--- src/rtl/ysyx_22040125_arb_pkg.sv ---
// Shared types and owner encodings for the IF/LSU memory arbiter.
package ysyx_22040125_arb_pkg;

  typedef enum logic [1:0] {
    StIdle    = 2'd0,
    StBusyIf  = 2'd1,
    StBusyLsu = 2'd2
  } state_e;

  localparam logic OWN_IF  = 1'b0;
  localparam logic OWN_LSU = 1'b1;

endpackage

--- src/rtl/ysyx_22040125_mem_arb_if.sv ---
// Bundle of IF, LSU and memory-port signals around the arbiter.
// slave: the arbiter's view; master: requesters plus memory model.
interface ysyx_22040125_mem_arb_if #(
  parameter int unsigned ADDR_W = 32,
  parameter int unsigned DATA_W = 64
);

  logic                  if_req_valid;
  logic                  if_req_ready;
  logic [ADDR_W-1:0]     if_req_addr;
  logic                  if_resp_valid;
  logic [DATA_W-1:0]     if_resp_rdata;

  logic                  lsu_req_valid;
  logic                  lsu_req_ready;
  logic [ADDR_W-1:0]     lsu_req_addr;
  logic                  lsu_req_wen;
  logic [DATA_W-1:0]     lsu_req_wdata;
  logic [DATA_W/8-1:0]   lsu_req_wmask;
  logic                  lsu_resp_valid;
  logic [DATA_W-1:0]     lsu_resp_rdata;

  logic                  mem_valid;
  logic [ADDR_W-1:0]     mem_addr;
  logic                  mem_wen;
  logic [DATA_W-1:0]     mem_wdata;
  logic [DATA_W/8-1:0]   mem_wmask;
  logic                  mem_rvalid;
  logic [DATA_W-1:0]     mem_rdata;

  modport slave (
    input  if_req_valid, if_req_addr,
    output if_req_ready, if_resp_valid, if_resp_rdata,
    input  lsu_req_valid, lsu_req_addr, lsu_req_wen, lsu_req_wdata, lsu_req_wmask,
    output lsu_req_ready, lsu_resp_valid, lsu_resp_rdata,
    output mem_valid, mem_addr, mem_wen, mem_wdata, mem_wmask,
    input  mem_rvalid, mem_rdata
  );

  modport master (
    output if_req_valid, if_req_addr,
    input  if_req_ready, if_resp_valid, if_resp_rdata,
    output lsu_req_valid, lsu_req_addr, lsu_req_wen, lsu_req_wdata, lsu_req_wmask,
    input  lsu_req_ready, lsu_resp_valid, lsu_resp_rdata,
    input  mem_valid, mem_addr, mem_wen, mem_wdata, mem_wmask,
    output mem_rvalid, mem_rdata
  );

endinterface

--- src/rtl/ysyx_22040125_arb_pick.sv ---
// Combinational winner selection between IF and LSU.
// Macro ARB_RR_EN: round-robin on contention; otherwise fixed LSU-over-IF priority.
module ysyx_22040125_arb_pick
  import ysyx_22040125_arb_pkg::*;
(
  input  logic if_valid,
  input  logic lsu_valid,
  input  logic last_lsu,
  output logic grant_if,
  output logic grant_lsu
);

`ifndef ARB_RR_EN
  logic unused_last_lsu;
  assign unused_last_lsu = last_lsu;
`endif

  always_comb begin
    grant_if  = 1'b0;
    grant_lsu = 1'b0;
    if (if_valid && lsu_valid) begin
`ifdef ARB_RR_EN
      // Contention goes to whoever did not own the previous grant.
      grant_lsu = (last_lsu == OWN_IF);
`else
      grant_lsu = 1'b1;
`endif
      grant_if = !grant_lsu;
    end else begin
      grant_if  = if_valid;
      grant_lsu = lsu_valid;
    end
  end

endmodule

--- src/rtl/ysyx_22040125_mem_arb.sv ---
// Single-owner arbiter sharing one memory port between IF and LSU.
// Optional macro ARB_RR_EN (in the picker) selects round-robin arbitration.
module ysyx_22040125_mem_arb
  import ysyx_22040125_arb_pkg::*;
(
  input logic                    clk,
  input logic                    rst,
  ysyx_22040125_mem_arb_if.slave bus
);

  state_e state_q, state_d;
  logic   last_lsu_q, last_lsu_d;
  logic   store_q, store_d;
  logic   grant_if, grant_lsu;

  ysyx_22040125_arb_pick u_pick (
    .if_valid  (bus.if_req_valid),
    .lsu_valid (bus.lsu_req_valid),
    .last_lsu  (last_lsu_q),
    .grant_if  (grant_if),
    .grant_lsu (grant_lsu)
  );

  always_ff @(posedge clk) begin
    if (!rst) begin
      state_q    <= StIdle;
      last_lsu_q <= OWN_IF;
      store_q    <= 1'b0;
    end else begin
      state_q    <= state_d;
      last_lsu_q <= last_lsu_d;
      store_q    <= store_d;
    end
  end

  always_comb begin
    state_d            = state_q;
    last_lsu_d         = last_lsu_q;
    store_d            = store_q;
    bus.if_req_ready   = 1'b0;
    bus.if_resp_valid  = 1'b0;
    bus.if_resp_rdata  = '0;
    bus.lsu_req_ready  = 1'b0;
    bus.lsu_resp_valid = 1'b0;
    bus.lsu_resp_rdata = '0;
    bus.mem_valid      = 1'b0;
    bus.mem_addr       = '0;
    bus.mem_wen        = 1'b0;
    bus.mem_wdata      = '0;
    bus.mem_wmask      = '0;

    // Everything stays quiet while reset is held.
    if (rst) begin
      unique case (state_q)
        StIdle: begin
          // mem_rvalid here is a stray completion and is deliberately ignored.
          if (grant_lsu) begin
            bus.lsu_req_ready = 1'b1;
            bus.mem_valid     = 1'b1;
            bus.mem_addr      = bus.lsu_req_addr;
            bus.mem_wen       = bus.lsu_req_wen;
            bus.mem_wdata     = bus.lsu_req_wdata;
            bus.mem_wmask     = bus.lsu_req_wmask;
            store_d           = bus.lsu_req_wen;
            last_lsu_d        = OWN_LSU;
            state_d           = StBusyLsu;
          end else if (grant_if) begin
            bus.if_req_ready = 1'b1;
            bus.mem_valid    = 1'b1;
            bus.mem_addr     = bus.if_req_addr;
            last_lsu_d       = OWN_IF;
            state_d          = StBusyIf;
          end
        end
        StBusyIf: begin
          if (bus.mem_rvalid) begin
            bus.if_resp_valid = 1'b1;
            bus.if_resp_rdata = bus.mem_rdata;
            state_d           = StIdle;
          end
        end
        StBusyLsu: begin
          if (bus.mem_rvalid) begin
            bus.lsu_resp_valid = 1'b1;
            bus.lsu_resp_rdata = store_q ? '0 : bus.mem_rdata;
            state_d            = StIdle;
          end
        end
        default: state_d = StIdle;
      endcase
    end
  end

endmodule
--- src/flat_wrapper.sv ---
// flat-port wrapper written by rule: the top's interface ports become plain ports
module ysyx_22040125_mem_arb_flat import ysyx_22040125_arb_pkg::*;
  (clk, rst, bus_if_req_valid, bus_if_req_addr, bus_if_req_ready, bus_if_resp_valid, bus_if_resp_rdata, bus_lsu_req_valid, bus_lsu_req_addr, bus_lsu_req_wen, bus_lsu_req_wdata, bus_lsu_req_wmask, bus_lsu_req_ready, bus_lsu_resp_valid, bus_lsu_resp_rdata, bus_mem_valid, bus_mem_addr, bus_mem_wen, bus_mem_wdata, bus_mem_wmask, bus_mem_rvalid, bus_mem_rdata);
  ysyx_22040125_mem_arb_if bus_i ();
  input logic clk;
  input logic rst;
  input wire logic [$bits(bus_i.if_req_valid)-1:0] bus_if_req_valid;
  input wire logic [$bits(bus_i.if_req_addr)-1:0] bus_if_req_addr;
  output wire logic [$bits(bus_i.if_req_ready)-1:0] bus_if_req_ready;
  output wire logic [$bits(bus_i.if_resp_valid)-1:0] bus_if_resp_valid;
  output wire logic [$bits(bus_i.if_resp_rdata)-1:0] bus_if_resp_rdata;
  input wire logic [$bits(bus_i.lsu_req_valid)-1:0] bus_lsu_req_valid;
  input wire logic [$bits(bus_i.lsu_req_addr)-1:0] bus_lsu_req_addr;
  input wire logic [$bits(bus_i.lsu_req_wen)-1:0] bus_lsu_req_wen;
  input wire logic [$bits(bus_i.lsu_req_wdata)-1:0] bus_lsu_req_wdata;
  input wire logic [$bits(bus_i.lsu_req_wmask)-1:0] bus_lsu_req_wmask;
  output wire logic [$bits(bus_i.lsu_req_ready)-1:0] bus_lsu_req_ready;
  output wire logic [$bits(bus_i.lsu_resp_valid)-1:0] bus_lsu_resp_valid;
  output wire logic [$bits(bus_i.lsu_resp_rdata)-1:0] bus_lsu_resp_rdata;
  output wire logic [$bits(bus_i.mem_valid)-1:0] bus_mem_valid;
  output wire logic [$bits(bus_i.mem_addr)-1:0] bus_mem_addr;
  output wire logic [$bits(bus_i.mem_wen)-1:0] bus_mem_wen;
  output wire logic [$bits(bus_i.mem_wdata)-1:0] bus_mem_wdata;
  output wire logic [$bits(bus_i.mem_wmask)-1:0] bus_mem_wmask;
  input wire logic [$bits(bus_i.mem_rvalid)-1:0] bus_mem_rvalid;
  input wire logic [$bits(bus_i.mem_rdata)-1:0] bus_mem_rdata;
  assign bus_i.if_req_valid = bus_if_req_valid;
  assign bus_i.if_req_addr = bus_if_req_addr;
  assign bus_if_req_ready = bus_i.if_req_ready;
  assign bus_if_resp_valid = bus_i.if_resp_valid;
  assign bus_if_resp_rdata = bus_i.if_resp_rdata;
  assign bus_i.lsu_req_valid = bus_lsu_req_valid;
  assign bus_i.lsu_req_addr = bus_lsu_req_addr;
  assign bus_i.lsu_req_wen = bus_lsu_req_wen;
  assign bus_i.lsu_req_wdata = bus_lsu_req_wdata;
  assign bus_i.lsu_req_wmask = bus_lsu_req_wmask;
  assign bus_lsu_req_ready = bus_i.lsu_req_ready;
  assign bus_lsu_resp_valid = bus_i.lsu_resp_valid;
  assign bus_lsu_resp_rdata = bus_i.lsu_resp_rdata;
  assign bus_mem_valid = bus_i.mem_valid;
  assign bus_mem_addr = bus_i.mem_addr;
  assign bus_mem_wen = bus_i.mem_wen;
  assign bus_mem_wdata = bus_i.mem_wdata;
  assign bus_mem_wmask = bus_i.mem_wmask;
  assign bus_i.mem_rvalid = bus_mem_rvalid;
  assign bus_i.mem_rdata = bus_mem_rdata;
  ysyx_22040125_mem_arb u_core (.clk(clk), .rst(rst), .bus(bus_i));
endmodule
--- config.mk ---
export PLATFORM = ihp-sg13g2
export DESIGN_NAME = ysyx_22040125_mem_arb_flat
export DESIGN_NICKNAME = d
export VERILOG_FILES = /design/src/rtl/ysyx_22040125_arb_pkg.sv /design/src/rtl/ysyx_22040125_mem_arb_if.sv /design/src/rtl/ysyx_22040125_arb_pick.sv /design/src/rtl/ysyx_22040125_mem_arb.sv /design/src/flat_wrapper.sv
export SDC_FILE = /design/constraint.sdc
export NUM_CORES = 1
export LEC_CHECK = 0
export BUFFER_PORTS_ARGS = -buffer_cell sg13g2_buf_2
export CAP_MARGIN = 20
export CORE_AREA = 17 17 135 138
export CTS_BUF_LIST = sg13g2_buf_4 sg13g2_buf_8
export CTS_CLUSTER_DIAMETER = 150
export CTS_CLUSTER_SIZE = 7
export DETAILED_ROUTE_END_ITERATION = 10
export DIE_AREA = 0 0 152 155
export GPL_TIMING_DRIVEN = 0
export PLACE_DENSITY = 0.74
export SKIP_LAST_GASP = 1
export SLEW_MARGIN = 20
export SYNTH_ARGS = -nofsm -noshare
export SYNTH_HDL_FRONTEND = slang
export SYNTH_SLANG_ARGS = --single-unit
--- constraint.sdc ---
create_clock -name clk -period 1.1 [get_ports clk]
set_clock_uncertainty 0.15 [all_clocks]
set_input_delay 0.055 -clock clk [delete_from_list [all_inputs] [get_ports clk]]
set_output_delay 0.055 -clock clk [all_outputs]
set_load 0.02 [all_outputs]
### After elaboration in Yosys (flattened, before gate mapping)

Cells that the tools add are included.

| cells by class | value |
|---|---|
| $add $sub $neg | 0 |
| multipliers | 0 |
| divide/modulo/power cells | 0 |
| order comparisons | 0 |
| eq/ne operators | 4 |
| shifts and indexed selects | 0 |
| muxes and demuxes | 41 |
| bitwise gates (word level) | 0 |
| reductions and logical operators | 5 |

Operator list:

| kind | count |
|---|---|
| 2-to-1 mux 64 bit | 10 |
| 2-to-1 mux 32 bit | 4 |
| 2-to-1 mux 8 bit | 3 |
| 2-to-1 mux 1 bit | 20 |
| 2-to-1 mux 2 bit | 3 |
| one-hot mux 2 bit (2 select lines) | 1 |
| AND reduction 2 bit | 2 |
| != test 3 x 1 -> 1 bit, second input constant | 1 |
| equality test 2 x 1 -> 1 bit, second input constant | 1 |
| equality test 2 bit, second input constant | 1 |
| zero test 2 bit | 1 |
| != test 2 x 1 -> 1 bit, second input constant | 1 |
| OR reduction 2 bit | 1 |
| logical AND 1 bit | 1 |

| word-level totals | value |
|---|---|
| bits in registers | 3 |
| bits in latches | 0 |
| memory bits (writable) | 0 |
| bits in read-only memories | 0 |
| output and inout port bits | 238 |
| logic and storage cells | 52 |
| memories | 0 |

### Logic depth before layout (Yosys ltp)

Gate-level depths: netlist of run 1.

| logic depth | value |
|---|---|
| word-level depth | 6 |
| depth in mapped cells | 7 |
| gate-level depth less buffers | 3 |

### Cells and area by module

A second synthesis of run 1 with hierarchy kept.

| unflattened totals | value |
|---|---|
| cell total of the unflattened synthesis | 364 |
| area, all modules | 3619.7 sq um |

Modules (own cells, without submodules):

| module | times used | cells each | area an instance (sq um) | seq. area each (sq um) |
|---|---|---|---|---|
| ysyx_22040125_mem_arb | 1 | 362 | 3599.8 | 196.0 |
| ysyx_22040125_arb_pick | 1 | 2 | 20.0 | 0.0 |

### Worst setup path after synthesis of run 1

OpenSTA, ideal clock, no wires.

| timing | value |
|---|---|
| path kind | register to output |
| start | register u_core.state_q[1] |
| end | output port bus_mem_addr[10] |
| arrival | 0.822 ns |
| required time | 0.895 ns |
| slack | 0.073 ns |
| stages on the path, launching flop included | 6 |
| cells stage by stage | dfrbpq_1 nor2_2 nand3_1 buf_2 buf_2 o21ai_1 |

| on the way | value |
|---|---|
| cells in the longest elaborated chain, start to end | 3 |

Ends and longest elaborated chain:

| item | RTL line | text |
|---|---|---|
| start, declared | ysyx_22040125_mem_arb.sv:11 | `state_e state_q, state_d;` |
| start signal, assigned | ysyx_22040125_mem_arb.sv:26 | `state_q <= StIdle;` |
| start signal, assigned | ysyx_22040125_mem_arb.sv:30 | `state_q <= state_d;` |
| zero test 2 bit | ysyx_22040125_mem_arb.sv:54 | `unique case (state_q)` |
| 2-to-1 mux 32 bit | ysyx_22040125_mem_arb.sv:54 |  |
| 2-to-1 mux 32 bit | ysyx_22040125_mem_arb.sv:53 | `if (rst) begin` |
| end, declared | flat_wrapper.sv:21 | `output wire logic [$bits(bus_i.mem_addr)-1:0] bus_mem_addr;` |

Every way passes these cells.

### Worst setup path in the final report of run 1

| timing | value |
|---|---|
| start | register u_core.state_q[1] |
| end | output port bus_mem_addr[25] |

The elaborated chain is that of the path after synthesis.

==> results_tabular.tex, run 1 <==
\begin{tabular}{lr}
\hline
Metric & Value \\
\hline
\multicolumn{2}{l}{\textbf{Run status}} \\
Run status & finished with violations \\
Violations in the final reports & negative setup slack \\
\multicolumn{2}{l}{\textbf{Setup path}} \\
Capturing element type of the critical path & output pin \\
Critical path's slowest cell & sg13g2\_dfrbpq\_2 \\
Required time at the worst-slack endpoint & 0.89 ns \\
Critical path buffers and inverters & 5 \\
Startpoint type of the worst setup path & flip-flop \\
Critical Path Most Common Cell & sg13g2\_buf\_8 \\
CP Data Arrival Time & 1.19 ns \\
Largest driver fanout on the critical path & 6 \\
Maximum single-stage delay on the critical path & 0.20 ns \\
Cell Chain, Critical Path & nor2\_2, buf\_8, nand3\_1, buf\_4, buf\_8, buf\_8, o21ai\_1, buf\_2 \\
Category of the critical setup timing path & reg -> out \\
Largest delay share family, worst path & buffers and inverters \\
\multicolumn{2}{l}{\textbf{Drt}} \\
Number of vias after detailed routing & 5261 \\
Number of design-rule violations left by the first detailed-router iteration & 426 \\
Remaining antenna violation count after routing & 0 \\
Per-cell routed wire length & 42.7 µm \\
Routed WL & 37400 µm \\
Total Metal4 wirelength after detailed routing & 4380 µm \\
1st-pass router iterations & 7 \\
Metal3 Routed Length & 14700 µm \\
Ratio of routed vias to standard cells & 6.01 \\
Remaining design rule violation count & 0 \\
WL Metal2 & 18100 µm \\
\multicolumn{2}{l}{\textbf{Clocking}} \\
H-tree depth reported by CTS & 1 \\
Insertion delay to the later sink of the worst-skew pair & 0.16 ns \\
Clock-pin transition on the worst setup and hold timing paths & 0.03 ns \\
Root Driver & sg13g2\_buf\_4 \\
Number of buffers created by CTS & 3 \\
Clock tree from TritonCTS & done \\
Clk sink count & 3 \\
Maximum clock insertion buffer count & 2 \\
\multicolumn{2}{l}{\textbf{Timing}} \\
Setup repair after global routing missed its margin & yes \\
Setup violators final & 239 \\
Pins over their fanout limit & 0 \\
Worst max-slew margin expressed relative to the limit & 92.4\% \\
Worst Slack Setup Final & -0.296 ns \\
Fmax & 716 MHz \\
Slew @ Worst Pin & 0.191 ns \\
Final critical-path required period & 1.40 ns \\
Max-slew violation count & 0 \\
Period utilization & 127\% \\
Hold Fails Final Rpt & 0 \\
Final worst hold slack & 0.0544 ns \\
\multicolumn{2}{l}{\textbf{Flow run}} \\
Max-Cap Viols & 0 \\
\multicolumn{2}{l}{\textbf{GRT}} \\
Pin count of the biggest net entering global routing & 9 \\
GR Util All Layers & 18.0\% \\
Initial antenna violation count & 0 \\
Vias in the first global route & 4565 \\
First-pass GRT wire length & 44700 µm \\
Global route total overflow & 0 \\
\multicolumn{2}{l}{\textbf{Cells and area}} \\
Proportion of layout cells with a drive suffix above 1 & 67.9\% \\
Number of antenna cells inserted & 0 \\
Nets & 1083 \\
Most common cell after layout, fill and taps aside & sg13g2\_buf\_2 \\
Number of filler instances in the final layout & 244 \\
Most frequent cells in the layout & sg13g2\_buf\_2 (251), sg13g2\_buf\_8 (220), sg13g2\_and2\_1 (137) \\
Final cell area excluding filler cells & 0.0129 mm² \\
Area grow syn2layout & 280\% \\
Final std cells w/o fill & 876 \\
\multicolumn{2}{l}{\textbf{Min path}} \\
Kind of path behind the tightest hold check & in -> reg \\
\multicolumn{2}{l}{\textbf{Synth}} \\
Synth unique cells & 19 \\
Cells taking the most area after synthesis & sg13g2\_and2\_1 (54\%), sg13g2\_nand3\_1 (8.8\%), sg13g2\_o21ai\_1 (8.5\%) \\
Post-Syn Instances & 358 \\
Largest area contributor in the netlist & sg13g2\_and2\_1 \\
Combined area of all synthesized cells & 0.00340 mm² \\
Sequential area share after synthesis & 4.32\% \\
Synthesis-stage register bit count & 3 \\
Post-Syn Area per Cell & 9.49 µm² \\
Synthesis warning total & 1 \\
Proportion of netlist area held by the largest area contributor & 54.2\% \\
\multicolumn{2}{l}{\textbf{Placed design}} \\
Placed Cells incl. Taps & 833 \\
Estimated wirelength of the detail-placed design & 22000 µm \\
Post-placement setup slack & -0.528 ns \\
Port Buffers & 443 \\
Area of placed instances & 0.00765 mm² \\
Placer congestion estimate & 0.704 \\
\multicolumn{2}{l}{\textbf{Power}} \\
Total power divided by cell area & 146 mW/mm² \\
Final total power & 1.88 mW \\
Max rail drop VDD & 4120 µV \\
Pleak & 355 nW \\
\multicolumn{2}{l}{\textbf{Floorplanning}} \\
Starting density of the core & 24.7\% \\
Well Taps & 0 \\
Die boundary width & 152 µm \\
Die span in y & 155 µm \\
Number of top-level pins & 444 \\
Die footprint & 0.0236 mm² \\
Std cell rows & 31 \\
Core outline area & 0.0138 mm² \\
\hline
\end{tabular}
-- Yosys cell counts, drive strengths merged --
cell and count:
inv 34, dfrbpq 3, nand2b 5, buf 34
nor2 4, nand3 33, o21ai 32, a21oi 2
nor3 1, and2 203, a21o 1, nor2b 1
tiehi 1, nand2 3, mux2 1
-- timing repair --
item / 4_1_cts / 5_1_grt
endpoints found under the setup margin: 237 / 237
hold buffers: 7 / 0
pin swaps: 179 / 28
resized for setup: 344 / 114
endpoints found under the hold margin: 3 / 0
setup buffers: 22 / 17
-- per-stage QoR --
stage	utilization, %	TNS, ns
2_1_floorplan	-	0
3_3_place_gp	53.9	-7.51
3_5_place_dp	55.5	-70.65
4_1_cts	87.3	-38.26
5_1_grt	93.8	-61.29
6_report	93.8	-47.48
-- cell families (layout without fill, tap and decap cells) --
logic type | count (synthesis) | in the layout | synth area share (%)
other | 1 | 3 | 0.214
and+or+nand+nor | 250 | 250 | 66.5
DFF | 3 | 3 | 4.32
muxes | 1 | 1 | 0.534
AOI/OAI and AO/OA | 35 | 35 | 9.45
buffers and inverters | 68 | 584 | 19.0
-- per-layer routing --
layer	GRT usage (%)	part of all wire, %
Metal2	47.2	48
Metal3	25.6	39
Metal4	2.38	12
Metal5	0	0.66
-- power by group --
| group | switching, mW | internal (mW) | total (mW) |
|---|---|---|---|
| clock network | 0.0499 | 0.102 | 0.152 |
| logic | 0.638 | 0.932 | 1.57 |
| registers | 0.00456 | 0.158 | 0.162 |
-- sequential cells by signal, summed over array words and instances (netlist names) --
signal          flops
u_core.store_q      1
u_core.state_q      2
-- layout make-up --
class	count	area [µm²]	share of cell area [%]
inverter	34	198	1.53
clock buffer	3	43.5	0.337
clock inverter	1	5.44	0.0421
sequential	3	151	1.16
timing repair buffer	515	8770	67.8
buffer	31	1000	7.76
multi-input combinational	286	2740	21.2
tie	3	21.8	0.168
-- worst register-to-register path, delay by kind of cell, from the launching register on --
kind / cells / stage delay, ns
AOI/OAI and AO/OA: 1 / 0.08
buffers and inverters: 2 / 0.48
DFF: 1 / 0.20
and+or+nand+nor: 1 / 0.12
-- worst paths after layout --
check                                       start                 to  slack (ns)  depth (start not counted)
worst max-delay path            u_core.state_q[1]   bus_mem_addr[25]       -0.30                          8
worst min-delay path                          rst  u_core.state_q[1]        0.05                          4
worst max register to register  u_core.state_q[1]  u_core.state_q[0]       -0.06                          4
worst min register to register     u_core.store_q     u_core.store_q        0.22                          3
Power figures use the tool's default switching activity.
==> run 2, diff against run 1 <==
Clock period 1.1 ns to 1.3 ns, I/O delays scaled along.
==> results_tabular.tex, run 2 (synthesis results as in run 1) <==
\begin{tabular}{lr}
\hline
Metric & Value \\
\hline
\multicolumn{2}{l}{\textbf{Drt}} \\
Remaining design rule violation count & 0 (unchanged) \\
Per-cell routed wire length & 37.1 µm (was 42.7 µm) \\
Number of vias after detailed routing & 4719 (was 5261) \\
Metal3 Routed Length & 13600 µm (was 14700 µm) \\
Number of design-rule violations left by the first detailed-router iteration & 476 (was 426) \\
Routed WL & 32200 µm (was 37400 µm) \\
WL Metal2 & 15600 µm (was 18100 µm) \\
Remaining antenna violation count after routing & 0 (unchanged) \\
Total Metal4 wirelength after detailed routing & 2920 µm (was 4380 µm) \\
Ratio of routed vias to standard cells & 5.44 (was 6.01) \\
1st-pass router iterations & 5 (was 7) \\
\multicolumn{2}{l}{\textbf{Clocking}} \\
H-tree depth reported by CTS & 1 (unchanged) \\
Maximum clock insertion buffer count & 2 (unchanged) \\
Root Driver & sg13g2\_buf\_4 (unchanged) \\
Clock-pin transition on the worst setup and hold timing paths & 0.03 ns (about the same) \\
Clk sink count & 3 (unchanged) \\
Number of buffers created by CTS & 3 (unchanged) \\
Insertion delay to the later sink of the worst-skew pair & 0.16 ns (about the same) \\
Clock tree from TritonCTS & done (unchanged) \\
\multicolumn{2}{l}{\textbf{Cells and area}} \\
Nets & 1075 (was 1083) \\
Most common cell after layout, fill and taps aside & sg13g2\_buf\_2 (unchanged) \\
Area grow syn2layout & 237\% (was 280\%) \\
Final cell area excluding filler cells & 0.0114 mm² (was 0.0129 mm²) \\
Reg with most FFs & u\_core.state\_q (unchanged) \\
Final Core Density & 83.0\% (was 93.8\%) \\
Proportion of layout cells with a drive suffix above 1 & 63.5\% (was 67.9\%) \\
Most frequent cells in the layout & sg13g2\_buf\_2 (321), sg13g2\_and2\_1 (168), sg13g2\_buf\_8 (144) (was sg13g2\_buf\_2 (251), sg13g2\_buf\_8 (220), sg13g2\_and2\_1 (137)) \\
Number of antenna cells inserted & 0 (unchanged) \\
Max reg flops & 2 (unchanged) \\
Final std cells w/o fill & 868 (was 876) \\
Largest registers & u\_core.state\_q (2), u\_core.store\_q (1) (unchanged) \\
\multicolumn{2}{l}{\textbf{Timing}} \\
Slew @ Worst Pin & 0.148 ns (was 0.191 ns) \\
Worst Slack Setup Final & -0.0507 ns (was -0.296 ns) \\
Setup violators final & 96 (was 239) \\
Fmax & 740 MHz \\
Hold Fails Final Rpt & 0 (unchanged) \\
Final critical-path required period & 1.35 ns \\
Worst max-slew margin expressed relative to the limit & 94.1\% (was 92.4\%) \\
Period utilization & 104\% \\
Max-slew violation count & 0 (unchanged) \\
Setup repair after global routing missed its margin & yes (unchanged) \\
Pins over their fanout limit & 0 (unchanged) \\
\multicolumn{2}{l}{\textbf{Setup path}} \\
Cell Chain, Critical Path & nand2b\_2, nor3\_2, buf\_4, buf\_16, buf\_16, buf\_16, and2\_1, buf\_8 (was nor2\_2, buf\_8, nand3\_1, buf\_4, buf\_8, buf\_8, o21ai\_1, buf\_2) \\
Largest driver fanout on the critical path & 8 (was 6) \\
Endpoint of the most critical register-to-register path & u\_core.state\_q[0] (unchanged) \\
Capturing element type of the critical path & output pin (unchanged) \\
Maximum single-stage delay on the critical path & 0.19 ns (was 0.20 ns) \\
Critical path's slowest cell & sg13g2\_dfrbpq\_2 (unchanged) \\
Required time at the worst-slack endpoint & 1.09 ns (was 0.89 ns) \\
Startpoint type of the worst setup path & flip-flop (unchanged) \\
Cell count of the worst reg-to-reg path & 4 (unchanged) \\
CP Data Arrival Time & 1.14 ns (was 1.19 ns) \\
Critical Path Most Common Cell & sg13g2\_buf\_16 (was sg13g2\_buf\_8) \\
Launching point of the worst reg2reg path & u\_core.state\_q[1] (unchanged) \\
Reg2reg setup slack & 0.18 ns (was -0.06 ns) \\
Category of the critical setup timing path & reg -> out (unchanged) \\
\multicolumn{2}{l}{\textbf{GRT}} \\
Global route total overflow & 0 (unchanged) \\
GR Util All Layers & 15.6\% (was 18.0\%) \\
Vias in the first global route & 4309 (was 4565) \\
Initial antenna violation count & 0 (unchanged) \\
First-pass GRT wire length & 39200 µm (was 44700 µm) \\
Pin count of the biggest net entering global routing & 11 (was 9) \\
\multicolumn{2}{l}{\textbf{Floorplanning}} \\
Well Taps & 0 (unchanged) \\
Starting density of the core & 24.7\% (unchanged) \\
Number of top-level pins & 444 (unchanged) \\
Std cell rows & 31 (unchanged) \\
Die span in y & 155 µm (unchanged) \\
Core outline area & 0.0138 mm² (unchanged) \\
Die boundary width & 152 µm (unchanged) \\
Die footprint & 0.0236 mm² (unchanged) \\
\multicolumn{2}{l}{\textbf{Power}} \\
NetSw & 0.518 mW (was 0.692 mW) \\
Pleak & 372 nW (was 355 nW) \\
Reg power frac & 9.8\% (was 8.6\%) \\
Max rail drop VDD & 1710 µV (was 4120 µV) \\
Net switching fraction of the power & 37.1\% (was 36.7\%) \\
Combinational share of power & 81.6\% (was 83.3\%) \\
Int Pwr & 0.878 mW (was 1.19 mW) \\
Total power divided by cell area & 122 mW/mm² (was 146 mW/mm²) \\
Clock Power Share & 8.6\% (was 8.1\%) \\
\multicolumn{2}{l}{\textbf{Placed design}} \\
Port Buffers & 443 (unchanged) \\
Placed Cells incl. Taps & 833 (unchanged) \\
Post-placement setup slack & -0.338 ns (was -0.528 ns) \\
Placer congestion estimate & 0.704 (unchanged) \\
Estimated wirelength of the detail-placed design & 22000 µm (unchanged) \\
Area of placed instances & 0.00765 mm² (unchanged) \\
\multicolumn{2}{l}{\textbf{Min path}} \\
Hold endpoint & u\_core.state\_q[1] (unchanged) \\
Hold path start & bus\_lsu\_req\_valid (was rst) \\
Kind of path behind the tightest hold check & in -> reg (unchanged) \\
Hold Path Stages & 4 (unchanged) \\
\multicolumn{2}{l}{\textbf{Flow run}} \\
Max-Cap Viols & 0 (unchanged) \\
\multicolumn{2}{l}{\textbf{Run status}} \\
Run status & finished with violations (unchanged) \\
Violations in the final reports & negative setup slack (unchanged) \\
\hline
\end{tabular}
run 2: through the flow:
| stage | setup TNS [ns] | total power [mW] | hold slack (ns) |
|---|---|---|---|
| 2_1_floorplan | 0 | 0.467 | 0.0128 |
| 5_1_grt | -11.08 | 1.46 | 0.0245 |
| 3_5_place_dp | -33.96 | 0.897 | 0.119 |
| 4_1_cts | -1.01 | 1.19 | 0.00940 |
| 6_report | -1.51 | 1.40 | 0.00979 |
| 3_3_place_gp | 0 | 0.863 | 0.111 |
run 2: critical path: cells and delay by family, from the launching register on:
kind                   cells  cell delay [ns]
buffers and inverters      5             0.47
flip-flops                 1             0.19
AND/OR/NAND/NOR            3             0.32
run 2: power by group through the flow:
| stage | clock network (mW) | registers [mW] | logic, mW |
|---|---|---|---|
| 3_5_place_dp | 0 | 0.137 | 0.760 |
| 2_1_floorplan | 0 | 0.136 | 0.331 |
| 6_report | 0.120 | 0.137 | 1.14 |
| 5_1_grt | 0.129 | 0.138 | 1.19 |
| 4_1_cts | 0.122 | 0.137 | 0.936 |
| 3_3_place_gp | 0 | 0.137 | 0.727 |
run 2: final cells by class:
type / instances / area, µm²
tie: 3 / 21.8
sequential: 3 / 151
inverter: 34 / 185
clock buffer: 3 / 43.5
fill: 453 / 2340
timing repair buffer: 506 / 7400
clock inverter: 1 / 5.44
buffer: 32 / 951
multi-input combinational: 286 / 2680
run 2: worst max path at each step:
stage	startpoint	endpoint
floorplan	u_core.state_q[1]	bus_mem_addr[10]
global placement	u_core.state_q[1]	bus_if_resp_rdata[51]
detailed placement	u_core.state_q[0]	bus_lsu_resp_rdata[62]
CTS	u_core.state_q[1]	bus_mem_addr[16]
global route	u_core.state_q[1]	bus_mem_addr[15]
finish	u_core.state_q[0]	bus_lsu_resp_rdata[37]
run 2: what timing repair did:
item	CTS	global route
hold endpoints to repair	3	0
pin swaps	79	58
resized for setup	198	126
setup endpoints to repair	222	207
hold buffers	5	0
setup buffers	14	14
run 2: routing by layer:
layer   GRT usage (%)  part of all wire [%]
Metal5              0                  0.11
Metal4           2.18                   9.1
Metal3           23.0                    42
Metal2           39.6                    48
==> run 3, diff against run 2 <==
--- a/config.mk
+++ b/config.mk
@@ -9,5 +9,4 @@
 export CAP_MARGIN = 20
 export CORE_AREA = 17 17 135 138
-export CTS_BUF_LIST = sg13g2_buf_4 sg13g2_buf_8
 export CTS_CLUSTER_DIAMETER = 150
 export CTS_CLUSTER_SIZE = 7
==> constraint.sdc (replaced) <==
create_clock -name clk -period 1.3 [get_ports clk]
set_clock_uncertainty 0.15 [all_clocks]
set_input_delay 0.195 -clock clk [delete_from_list [all_inputs] [get_ports clk]]
set_output_delay 0.195 -clock clk [all_outputs]
set_load 0.02 [all_outputs]
==> results_tabular.tex, run 3 (synthesis results as in run 1) <==
\begin{tabular}{lr}
\hline
Metric & Value \\
\hline
\multicolumn{2}{l}{\textbf{Run status}} \\
Run status & finished with violations (unchanged) \\
Violations in the final reports & negative setup slack (unchanged) \\
\multicolumn{2}{l}{\textbf{Min path}} \\
Kind of path behind the tightest hold check & in -> reg (unchanged) \\
Hold Path Stages & 2 (was 4) \\
\multicolumn{2}{l}{\textbf{GRT}} \\
GR Util All Layers & 17.6\% (was 15.6\%) \\
Metal4 demand-to-capacity share in global routing & 2.55\% (was 2.18\%) \\
Global route total overflow & 0 (unchanged) \\
Metal2 Use GR & 45.7\% (was 39.6\%) \\
Highest-utilization routing layer at the global route stage & Metal2 (unchanged) \\
Initial antenna violation count & 0 (unchanged) \\
Pin count of the biggest net entering global routing & 9 (was 11) \\
Vias in the first global route & 4532 (was 4309) \\
First-pass GRT wire length & 43900 µm (was 39200 µm) \\
GR Util Metal3 & 25.3\% (was 23.0\%) \\
\multicolumn{2}{l}{\textbf{Drt}} \\
1st-pass router iterations & 4 (was 5) \\
Remaining design rule violation count & 0 (unchanged) \\
Routed WL & 37300 µm (was 32200 µm) \\
Remaining antenna violation count after routing & 0 (unchanged) \\
Number of design-rule violations left by the first detailed-router iteration & 445 (was 476) \\
Per-cell routed wire length & 43.0 µm (was 37.1 µm) \\
Ratio of routed vias to standard cells & 5.97 (was 5.44) \\
Number of vias after detailed routing & 5179 (was 4719) \\
\multicolumn{2}{l}{\textbf{Floorplanning}} \\
Die footprint & 0.0236 mm² (unchanged) \\
Die span in y & 155 µm (unchanged) \\
Die boundary width & 152 µm (unchanged) \\
Well Taps & 0 (unchanged) \\
Starting density of the core & 24.7\% (unchanged) \\
Std cell rows & 31 (unchanged) \\
Number of top-level pins & 444 (unchanged) \\
Core outline area & 0.0138 mm² (unchanged) \\
\multicolumn{2}{l}{\textbf{Timing}} \\
Final critical-path required period & 1.54 ns (was 1.35 ns) \\
Pins over their fanout limit & 0 (unchanged) \\
Hold Fails Final Rpt & 0 (unchanged) \\
Worst max-slew margin expressed relative to the limit & 93.3\% (was 94.1\%) \\
Fmax & 650 MHz (was 740 MHz) \\
Worst Slack Setup Final & -0.238 ns (was -0.0507 ns) \\
Total negative slack & -29.78 ns (was -1.51 ns) \\
Setup violators final & 229 (was 96) \\
Slew @ Worst Pin & 0.168 ns (was 0.148 ns) \\
Max-slew violation count & 0 (unchanged) \\
Period utilization & 118\% (was 104\%) \\
Final worst hold slack & 0.0889 ns (was 0.00979 ns) \\
Setup repair after global routing missed its margin & yes (unchanged) \\
\multicolumn{2}{l}{\textbf{Clocking}} \\
Hold-fix buffers, CTS & 0 (was 5) \\
Clock-pin transition on the worst setup and hold timing paths & 0.03 ns (about the same) \\
Clock tree from TritonCTS & done (unchanged) \\
Maximum clock insertion buffer count & 2 (unchanged) \\
Insertion delay to the later sink of the worst-skew pair & 0.16 ns (about the same) \\
Clk sink count & 3 (unchanged) \\
Number of buffers created by CTS & 3 (unchanged) \\
H-tree depth reported by CTS & 1 (unchanged) \\
Root Driver & sg13g2\_buf\_4 (unchanged) \\
\multicolumn{2}{l}{\textbf{Placed design}} \\
Placer congestion estimate & 0.704 (unchanged) \\
Port Buffers & 443 (unchanged) \\
Estimated wirelength of the detail-placed design & 22000 µm (unchanged) \\
Placed Cells incl. Taps & 833 (unchanged) \\
\multicolumn{2}{l}{\textbf{Setup path}} \\
Startpoint type of the worst setup path & flip-flop (unchanged) \\
Cell Chain, Critical Path & nor2\_2, buf\_8, nand3\_1, buf\_4, buf\_2, buf\_8, o21ai\_1, buf\_2 (was nand2b\_2, nor3\_2, buf\_4, buf\_16, buf\_16, buf\_16, and2\_1, buf\_8) \\
Largest driver fanout on the critical path & 8 (unchanged) \\
Required time at the worst-slack endpoint & 0.95 ns (was 1.09 ns) \\
Capturing element type of the critical path & output pin (unchanged) \\
Maximum single-stage delay on the critical path & 0.20 ns (was 0.19 ns) \\
CP Data Arrival Time & 1.19 ns (was 1.14 ns) \\
Critical path's slowest cell & sg13g2\_dfrbpq\_2 (unchanged) \\
Category of the critical setup timing path & reg -> out (unchanged) \\
Cell count of the worst reg-to-reg path & 7 (was 4) \\
\multicolumn{2}{l}{\textbf{Cells and area}} \\
Nets & 1074 (was 1075) \\
Final std cells w/o fill & 867 (was 868) \\
Most frequent cells in the layout & sg13g2\_buf\_2 (248), sg13g2\_buf\_8 (224), sg13g2\_and2\_1 (121) (was sg13g2\_buf\_2 (321), sg13g2\_and2\_1 (168), sg13g2\_buf\_8 (144)) \\
Proportion of layout cells with a drive suffix above 1 & 70.5\% (was 63.5\%) \\
Max reg flops & 2 (unchanged) \\
Largest registers & u\_core.state\_q (2), u\_core.store\_q (1) (unchanged) \\
Area grow syn2layout & 279\% (was 237\%) \\
Most common cell after layout, fill and taps aside & sg13g2\_buf\_2 (unchanged) \\
Number of antenna cells inserted & 0 (unchanged) \\
Reg with most FFs & u\_core.state\_q (unchanged) \\
\multicolumn{2}{l}{\textbf{Power}} \\
Pleak & 360 nW (was 372 nW) \\
Max rail drop VDD & 1820 µV (was 1710 µV) \\
Total power divided by cell area & 123 mW/mm² (was 122 mW/mm²) \\
\multicolumn{2}{l}{\textbf{Flow run}} \\
Max-Cap Viols & 0 (unchanged) \\
\hline
\end{tabular}
==> run 3: repair_timing <==
action | 4_1_cts | 5_1_grt
setup endpoints to repair | 234 | 236
pin swaps | 171 | 41
gates resized for setup | 332 | 145
setup buffers | 22 | 17
==> run 3: metal layers <==
metal | share of wire [%] | routed length, µm
Metal2 | 49 | 18100
Metal3 | 41 | 15100
Metal4 | 11 | 3980
Metal5 | 0.15 | 57
==> run 3: layout make-up <==
cell class | instances | area, µm²
repair buffers | 507 | 8710
multi-input cells | 286 | 2770
plain buffers | 30 | 985
fillers | 239 | 905
inverters | 34 | 191
flip-flops and latches | 3 | 151
clock buffers | 3 | 43.5
tie cells | 3 | 21.8
clock inverters | 1 | 5.44
==> run 3: final timing paths <==
| check | from | to | slack [ns] |
|---|---|---|---|
| setup / recovery | u_core.state_q[1] | bus_mem_addr[6] | -0.24 |
| hold / removal | bus_lsu_req_wen | u_core.store_q | 0.09 |
| setup reg to reg | u_core.state_q[1] | u_core.store_q | 0.20 |
| hold reg to reg | u_core.store_q | u_core.store_q | 0.23 |
==> run 3: metrics by stage <==
step | instance area [µm²] | total power, mW | util (%) | worst slack [ns]
floorplan | 3410 | 0.467 | - | 0.133
global placement | 7430 | 0.863 | 53.9 | -0.0884
detailed placement | 7650 | 0.897 | 55.5 | -0.542
CTS | 11800 | 1.40 | 85.3 | -0.185
global route | 12900 | 1.63 | 93.4 | -0.278
finish | 12900 | 1.58 | 93.4 | -0.238
==> run 3: critical path, delay by kind of cell, from the launching register on <==
| kind | cells | cell delay [ns] |
|---|---|---|
| buffers and inverters | 5 | 0.53 |
| flip-flops | 1 | 0.20 |
| AND/OR/NAND/NOR | 2 | 0.16 |
| AO/OA/AOI/OAI | 1 | 0.13 |
==> run 3: power breakdown <==
group	internal [mW]	switching, mW
clock	0.0862	0.0421
sequential	0.133	0.00381
combinational	0.779	0.539
